--- src/rtl/serial_signed_subtractor.sv ---
// Bit-serial two's-complement subtractor: DIFF = A - B - BORROW_IN, one full-adder
// slice per clock, computed as A + ~B + ~BORROW_IN with a START/BUSY/DONE handshake.
module serial_signed_subtractor #(
   parameter int WIDTH = 8
) (
   input  logic             CLK,
   input  logic             RST,
   input  logic             START,
   input  logic [WIDTH-1:0] A,
   input  logic [WIDTH-1:0] B,
   input  logic             BORROW_IN,
   output logic             BUSY,
   output logic             DONE,
   output logic [WIDTH-1:0] DIFF,
   output logic             BORROW,
   output logic             OVERFLOW
);

   localparam int CW = $clog2(WIDTH);
   localparam logic [CW-1:0] LAST_BIT = CW'(WIDTH - 1);

   typedef enum logic [1:0] {
      ST_IDLE  = 2'd0,
      ST_SHIFT = 2'd1,
      ST_DONE  = 2'd2
   } state_t;

   // One full-adder slice; returns {carry_out, sum}.
   function automatic logic [1:0] full_add(input logic x, input logic y, input logic ci);
      logic s;
      logic co;
      s  = x ^ y ^ ci;
      co = (x & y) | (x & ci) | (y & ci);
      return {co, s};
   endfunction

   state_t           state_q, state_d;
   logic [WIDTH-1:0] a_q, a_d;
   logic [WIDTH-1:0] b_q, b_d;
   logic [WIDTH-1:0] res_q, res_d;
   logic             c_q, c_d;
   logic [CW-1:0]    cnt_q, cnt_d;
   logic [WIDTH-1:0] diff_q, diff_d;
   logic             borrow_q, borrow_d;
   logic             overflow_q, overflow_d;
   logic             busy_q, busy_d;
   logic             done_q, done_d;
   logic [1:0]       slice_s;
   logic [WIDTH-1:0] res_next_s;

   // Current slice: operands are rotated so bit i of each sits at position 0.
   always_comb begin
      slice_s    = full_add(a_q[0], ~b_q[0], c_q);
      res_next_s = {slice_s[0], res_q[WIDTH-1:1]};
   end

   // Next-state, datapath and registered-output logic.
   always_comb begin
      state_d    = state_q;
      a_d        = a_q;
      b_d        = b_q;
      res_d      = res_q;
      c_d        = c_q;
      cnt_d      = cnt_q;
      diff_d     = diff_q;
      borrow_d   = borrow_q;
      overflow_d = overflow_q;
      case (state_q)
         ST_IDLE, ST_DONE: begin
            if (START) begin
               a_d     = A;
               b_d     = B;
               c_d     = ~BORROW_IN;
               cnt_d   = {CW{1'b0}};
               res_d   = {WIDTH{1'b0}};
               state_d = ST_SHIFT;
            end else begin
               state_d = ST_IDLE;
            end
         end
         ST_SHIFT: begin
            // Rotating (not shifting) keeps the operand MSBs at bit 0 on the last slice.
            a_d   = {a_q[0], a_q[WIDTH-1:1]};
            b_d   = {b_q[0], b_q[WIDTH-1:1]};
            res_d = res_next_s;
            c_d   = slice_s[1];
            cnt_d = cnt_q + {{(CW-1){1'b0}}, 1'b1};
            if (cnt_q == LAST_BIT) begin
               diff_d     = res_next_s;
               borrow_d   = ~slice_s[1];
               overflow_d = (a_q[0] != b_q[0]) && (slice_s[0] != a_q[0]);
               state_d    = ST_DONE;
            end else begin
               state_d = ST_SHIFT;
            end
         end
         default: begin
            state_d = ST_IDLE;
         end
      endcase
      busy_d = (state_d == ST_SHIFT);
      done_d = (state_d == ST_DONE);
   end

   // State and datapath registers with asynchronous reset.
   always_ff @(posedge CLK or posedge RST) begin
      if (RST) begin
         state_q    <= ST_IDLE;
         a_q        <= {WIDTH{1'b0}};
         b_q        <= {WIDTH{1'b0}};
         res_q      <= {WIDTH{1'b0}};
         c_q        <= 1'b0;
         cnt_q      <= {CW{1'b0}};
         diff_q     <= {WIDTH{1'b0}};
         borrow_q   <= 1'b0;
         overflow_q <= 1'b0;
         busy_q     <= 1'b0;
         done_q     <= 1'b0;
      end else begin
         state_q    <= state_d;
         a_q        <= a_d;
         b_q        <= b_d;
         res_q      <= res_d;
         c_q        <= c_d;
         cnt_q      <= cnt_d;
         diff_q     <= diff_d;
         borrow_q   <= borrow_d;
         overflow_q <= overflow_d;
         busy_q     <= busy_d;
         done_q     <= done_d;
      end
   end

   assign BUSY     = busy_q;
   assign DONE     = done_q;
   assign DIFF     = diff_q;
   assign BORROW   = borrow_q;
   assign OVERFLOW = overflow_q;

endmodule
--- config.mk ---
export PLATFORM = ihp-sg13g2
export DESIGN_NAME = serial_signed_subtractor
export DESIGN_NICKNAME = d
export VERILOG_FILES = /design/src/rtl/serial_signed_subtractor.sv
export SDC_FILE = /design/constraint.sdc
export NUM_CORES = 1
export LEC_CHECK = 0
export BUFFER_PORTS_ARGS = -buffer_cell sg13g2_buf_4
export CORE_UTILIZATION = 55
export CTS_BUF_LIST = sg13g2_buf_16
export CTS_CLUSTER_SIZE = 7
export DETAILED_ROUTE_END_ITERATION = 10
export PLACE_DENSITY = 0.88
export SLEW_MARGIN = 20
export SYNTH_ARGS = -nofsm -noshare
export SYNTH_HDL_FRONTEND = slang
export SYNTH_SLANG_ARGS = --single-unit
--- constraint.sdc ---
create_clock -name CLK -period 1.3 [get_ports CLK]
set_input_delay 0.13 -clock CLK [delete_from_list [all_inputs] [get_ports CLK]]
set_output_delay 0.13 -clock CLK [all_outputs]
set_load 0.02 [all_outputs]
==> results.toml, run 1 <==
[run_status]
status = "completed"

[sta]
fin_crit_sh = 0.827
hold_viol_final = 0
drv_fanout = 0
rsz0062_at_grt = "false"
fin_skew_ps = 3.55
fin_tns_setup_ps = 0
setup_viol = 0
tightest_slew_ps = 233
maxSlewViolCount = 0
min_period_ps = 1070
slew_headroom = 0.907
timing.fmax_ghz = 0.930

[synthesis]
synth.top_cell.area_share = 0.607
syn_area_per_cell_sq_um = 21.3
postSynthCellCount = 148
yosysMostFrequentCell = "dfrbpq_1"
synth_common_cells = "39 x dfrbpq_1, 21 x mux2_1, 12 x nor2b_1, 12 x o21ai_1, 11 x a21oi_1"
synth_area_sq_um = 3150
netlist.top_cell.by_area = "dfrbpq_1"
syn-num-nets = 168
synth_seq_cells = 39
ys_seq_area_frac = 0.607
synth_warnings = 1
ys.flop_type = "dfrbpq_1"
ys_types = 19
netlist_top_cells_area = "dfrbpq_1 61%, mux2_1 12%, nor2b_1 3.5%, o21ai_1 3.5%, a21oi_1 3.2%"

[placed_design]
dpl.cell_count = 190
place.gp.congestion = 0.475
hpwl_um = 4070
io_buffers = 31

[critical_path]
crit_buf_inv = 2
crit_chain = "nor2b_1, buf_1, buf_1, nand2_1, o21ai_1"
cp_data_arrival_time_ps = 1100
crit_required_ps = 1320
cpMaxStageDelayCell = "dfrbpq_1"
path_class = "reg -> reg"
rr_worst_depth = 5
max_stage_delay_ps = 210
crit_top_cell = "buf_1"
start_kind = "flip-flop"
end_kind = "flip-flop"
rr_startpoint = "state_q[0]$_DFF_PP0_"
r2r_end = "b_q[5]$_DFFE_PP0P_"
cp_max_fo = 8
cpLargestDelayFamily = "buffers and inverters"
ff2ff_setup_slack_ps = 230

[route]
drtIter0Drc = 89
wl_metal3_um = 2200
wirelength_um = 5500
postRouteAntennaNets = 0
dr.pass1.iters = 4
via_per_inst = 6.27
wl_per_cell_um = 27.5
wl_metal2_um = 3090
vias = 1254
route.metal4.wl_um = 204
route.detailed.drc = 0

[global_route]
grt.total_usage = 0.0670
grt-ovfl-total = 0
antenna_found_initial = 0
grt_max_degree = 9
grt_pass1_wl_um = 8800
first_global_vias = 1242

[cts]
clk_latency_ps = 160
cts_sinks = 39
hold_buffers = 0
root_buffer = "buf_16"
cts.path.max_buffers = 2
postCtsSetupRepairBufs = 0
cts.clk_slew.worst_paths_ps = 20
cts_resized = 0
htreeDepth = 3
cts_buffers = 9
cts_tree = "built"

[cells_and_area]
syn_to_final_growth_pct = 28.8
n_fill_cell = 213
layout.nets = 221
fin_cells = 200
diodes = 0
drive_above_1_share = 0.250

[worst_hold_path]
holdCritPathClass = "in -> reg"
hold_path_end = "b_q[4]$_DFFE_PP0P_"
holdPathStages = 3
holdCritStartpoint = "B[4]"

[floorplan]
ios = 32
rows = 19
fp.dieW_um = 111
start_util = 0.582
core-area_sq_um = 5410
design.die.area_sq_um = 12200
nWellTaps = 0
die_h_um = 111

[flow_run]
drv_cap = 0

[power]
vdd_drop_max_mv = 7.48
pwr_density_cell_nw_per_um2 = 1300
power.leakage_nw = 124
tightest hold or removal path: stages:
cell and delay, ps:
buf_4 60, a21oi_1 70, o21ai_1 50
worst max-delay path by stage:
stage | start | end | slack, ps | depth (start not counted)
floorplan | RST | BORROW$_DFFE_PP0P_ | 280 | 1
global placement | state_q[0]$_DFF_PP0_ | b_q[4]$_DFFE_PP0P_ | 270 | 5
detailed placement | state_q[0]$_DFF_PP0_ | b_q[5]$_DFFE_PP0P_ | 240 | 5
CTS | state_q[0]$_DFF_PP0_ | b_q[5]$_DFFE_PP0P_ | 220 | 5
global route | state_q[0]$_DFF_PP0_ | b_q[5]$_DFFE_PP0P_ | 120 | 5
finish | state_q[0]$_DFF_PP0_ | b_q[5]$_DFFE_PP0P_ | 230 | 5
sequential cells by signal, indices dropped and copies added (netlist names):
register  flops
BORROW        1
DIFF          8
DONE          1
OVERFLOW      1
a_q           8
b_q           8
c_q           1
cnt_q         3
res_q         7
state_q       1
cell usage in the layout, fill, tap and decap left out, drive strengths merged:
| cell | count |
|---|---|
| a21oi | 11 |
| buf | 59 |
| nor2 | 7 |
| a21o | 2 |
| mux2 | 24 |
| nand2 | 10 |
| inv | 9 |
| nand2b | 2 |
| xor2 | 1 |
| xnor2 | 1 |
| o21ai | 12 |
| dfrbpq | 39 |
| nor2b | 13 |
| nand3 | 2 |
| a22oi | 8 |
cell families (layout without fill, tap and decap cells):
group / after synthesis / in the layout / synth area share
flip-flops: 39 / 39 / 0.607
AND/OR/NAND/NOR: 34 / 34 / 0.0916
AO/OA/AOI/OAI: 33 / 33 / 0.102
multiplexers: 24 / 24 / 0.140
buffers and inverters: 16 / 68 / 0.0507
XOR/XNOR: 2 / 2 / 0.00922
where the power goes:
part / total [mW] / internal (mW) / switching, mW
registers: 2.59 / 2.36 / 0.231
clock network: 1.39 / 1.01 / 0.381
logic: 1.29 / 0.682 / 0.607
routing by layer:
| layer | global-route usage | share of wire |
|---|---|---|
| Metal5 | 0 | 0 |
| Metal3 | 0.0883 | 0.40 |
| Metal4 | 0 | 0.037 |
| Metal2 | 0.194 | 0.56 |
cell type report:
class                           count  area [sq um]  share of cell area
Clock inverter                      1          5.44             0.00134
Timing Repair Buffer               50           610               0.150
Inverter                            8          43.5              0.0107
Sequential cell                    39          1910               0.471
Clock buffer                        9           408               0.101
Multi-Input combinational cell     93          1080               0.266
through the flow:
step / worst slack, ps / hold slack [ps] / area, sq um / utilization / total power [mW]
final: 225 / 186 / 4060 / 0.750 / 5.27
after global routing: 122 / 178 / 4060 / 0.750 / 5.50
after CTS: 221 / 179 / 4060 / 0.750 / 5.29
after detailed placement: 236 / 282 / 3640 / 0.673 / 3.87
after global placement: 268 / 270 / 3640 / 0.673 / 3.78
after floorplan: 283 / 260 / 3150 / - / 3.43
(Power assumes the default switching activity.)
==> run 2: changes to the inputs <==
--- a/config.mk
+++ b/config.mk
@@ -5,12 +5,13 @@
 export SDC_FILE = /design/constraint.sdc
 export NUM_CORES = 1
 export LEC_CHECK = 0
+export ABC_AREA = 1
 export BUFFER_PORTS_ARGS = -buffer_cell sg13g2_buf_4
-export CORE_UTILIZATION = 55
+export CORE_UTILIZATION = 50
 export CTS_BUF_LIST = sg13g2_buf_16
 export CTS_CLUSTER_SIZE = 7
 export DETAILED_ROUTE_END_ITERATION = 10
-export PLACE_DENSITY = 0.88
+export PLACE_DENSITY = 0.84
 export SLEW_MARGIN = 20
 export SYNTH_ARGS = -nofsm -noshare
 export SYNTH_HDL_FRONTEND = slang
==> constraint.sdc (replaced) <==
create_clock -name CLK -period 0.85 [get_ports CLK]
set_input_delay 0.085 -clock CLK [delete_from_list [all_inputs] [get_ports CLK]]
set_output_delay 0.085 -clock CLK [all_outputs]
set_load 0.02 [all_outputs]
==> results.toml, run 2 <==
[power]
pwr_density_cell_nw_per_um2 = 2030
p_clk_frac = 0.233
swShare = 0.266
pwr-share-seq = 0.429
switchingPower_mw = 2.48
total_power_mw = 9.31
vdd_drop_max_mv = 14.0
p_comb_frac = 0.338
power.leakage_nw = 160
p_int_mw = 6.83

[route]
postRouteAntennaNets = 0
drtIter0Drc = 62
wl_metal3_um = 2150
dr.pass1.iters = 6
wirelength_um = 5940
route.metal4.wl_um = 127
vias = 1529
wl_metal2_um = 3660
via_per_inst = 5.35
route.detailed.drc = 0
wl_per_cell_um = 20.8

[global_route]
grt_max_degree = 9
antenna_found_initial = 0
grt-ovfl-total = 0
first_global_vias = 1512
grt.total_usage = 0.0636
grt_pass1_wl_um = 9560

[critical_path]
rr_worst_depth = 6
crit_required_ps = 880
crit_chain = "inv_2, nor2_2, buf_4, buf_1, nand2_1, o21ai_1"
cpMaxStageDelayCell = "dfrbpq_2"
ff2ff_setup_slack_ps = 8
crit_end = "cnt_q[1]$_DFFE_PP0P_"
rr_startpoint = "state_q[0]$_DFF_PP0_"
end_kind = "flip-flop"
crit_buf_inv = 3
start_kind = "flip-flop"
cp_data_arrival_time_ps = 870
cp_max_fo = 8
cp-startpoint = "state_q[0]$_DFF_PP0_"
cpLargestDelayFamily = "buffers and inverters"
path_class = "reg -> reg"
crit_cells = 6
r2r_end = "cnt_q[1]$_DFFE_PP0P_"
max_stage_delay_ps = 180

[sta]
fin_ws_ps = 8.24
slew_headroom = 0.908
drv_fanout = 0
rsz0062_at_grt = "true"
fin_skew_ps = 1.38
min_period_ps = 842
maxSlewViolCount = 0
timing.fmax_ghz = 1.19
fin_crit_sh = 0.990
tightest_slew_ps = 230
setup_viol = 0
hold_viol_final = 0

[synthesis]
ys_types = 16
netlist_top_cells_area = "dfrbpq_1 58%, nand2_1 12%, o21ai_1 8.0%, nand3_1 5.0%, inv_1 4.7%"
netlist.top_cell.by_area = "dfrbpq_1"
syn_area_per_cell_sq_um = 15.5
synth.top_cell.area_share = 0.584
ys_seq_area_frac = 0.584
postSynthCellCount = 211
synth_area_sq_um = 3270
ys.flop_type = "dfrbpq_1"
synth_warnings = 1
synth_seq_cells = 39
yosysMostFrequentCell = "nand2_1"
synth_common_cells = "55 x nand2_1, 39 x dfrbpq_1, 29 x o21ai_1"
syn-num-nets = 231

[cts]
cts.path.max_buffers = 2
htreeDepth = 3
cts_tree = "built"
clk_latency_ps = 160
cts_sinks = 39
cts.clk_slew.worst_paths_ps = 20
cts_buffers = 9
root_buffer = "buf_16"

[floorplan]
ios = 32
fp.dieW_um = 116
die_h_um = 116
start_util = 0.514
rows = 21
core-area_sq_um = 6360
nWellTaps = 0
design.die.area_sq_um = 13400

[worst_hold_path]
holdPathStages = 4
holdCritPathClass = "in -> reg"

[cells_and_area]
layout.nets = 301
drive_above_1_share = 0.238
layout_commonest_cell = "nand2_1"
diodes = 0
layout_common_cells = "52 x nand2_1, 37 x dfrbpq_1, 34 x inv_1, 34 x buf_4, 29 x o21ai_1"
fin_area_sq_um = 4590
syn_to_final_growth_pct = 40.3

[placed_design]
post-place-ws_ps = -3.51
io_buffers = 31
place.gp.congestion = 0.452
hpwl_um = 4320
dpl_cell_area_sq_um = 4010

[run_status]
status = "completed"

[flow_run]
drv_cap = 0
==> run 2: layout make-up <==
type                       instances  area [sq um]
sequential                        39          1910
fill                             251          1770
multi-input combinational        132          1110
timing repair buffer              68           940
clock buffer                       9           408
inverter                          31           180
clock inverter                     7          38.1
==> run 2: kinds of logic (layout without fill, tap and decap cells) <==
family                 Yosys count  in the layout  share of synthesized area
AO/OA/AOI/OAI                   34             34                     0.0954
XOR/XNOR                         1              1                    0.00444
buffers and inverters           40            115                     0.0799
flip-flops                      39             39                      0.584
AND/OR/NAND/NOR                 97             97                      0.236
==> run 2: routing by layer <==
layer   track usage  up-vias  part of all wire
Metal3       0.0815       35              0.36
Metal5            0        -                 0
Metal4            0        0             0.021
Metal1            -      839                 -
Metal2        0.188      655              0.62
==> run 2: worst min-delay path: cells and delay by family <==
kind,cells,cell delay [ps]
compound gates,1,60
buf+inv,2,90
simple gates,1,40
==> run 2: worst min-delay path by stage <==
stage / start / endpoint / slack, ps
5_1_grt: B[6] / b_q[6]$_DFFE_PP0P_ / 180
2_1_floorplan: START / state_q[0]$_DFF_PP0_ / 200
6_report: BORROW_IN / c_q$_DFFE_PP0P_ / 180
3_3_place_gp: res_q[2]$_DFFE_PP0P_ / res_q[1]$_DFFE_PP0P_ / 270
3_5_place_dp: res_q[3]$_DFFE_PP0P_ / res_q[2]$_DFFE_PP0P_ / 270
4_1_cts: B[3] / b_q[3]$_DFFE_PP0P_ / 170
==> run 2: metrics by stage <==
step / hold WS, ps / instances / utilization / TNS (ps)
floorplan: 201 / 211 / - / 0
global placement: 271 / 266 / 0.630 / 0
detailed placement: 275 / 266 / 0.630 / -3.51
CTS: 172 / 283 / 0.702 / 0
global route: 180 / 286 / 0.721 / -1000
finish: 180 / 286 / 0.721 / 0
==> run 2: power by group through the flow <==
| stage | logic (mW) | clock network [mW] | registers, mW |
|---|---|---|---|
| floorplan | 1.53 | 0 | 4.08 |
| global placement | 2.70 | 0 | 3.97 |
| detailed placement | 2.80 | 0 | 3.99 |
| CTS | 2.85 | 2.20 | 3.99 |
| global route | 3.49 | 2.27 | 4.05 |
| finish | 3.15 | 2.17 | 3.99 |
==> run 2: timing repair <==
item | in CTS | in global routing
pin swaps | 1 | 6
hold buffers | 0 | 0
setup endpoints to repair | 2 | 35
endpoints found under the hold margin | 0 | 0
resized for setup | 1 | 14
setup buffers | 1 | 3
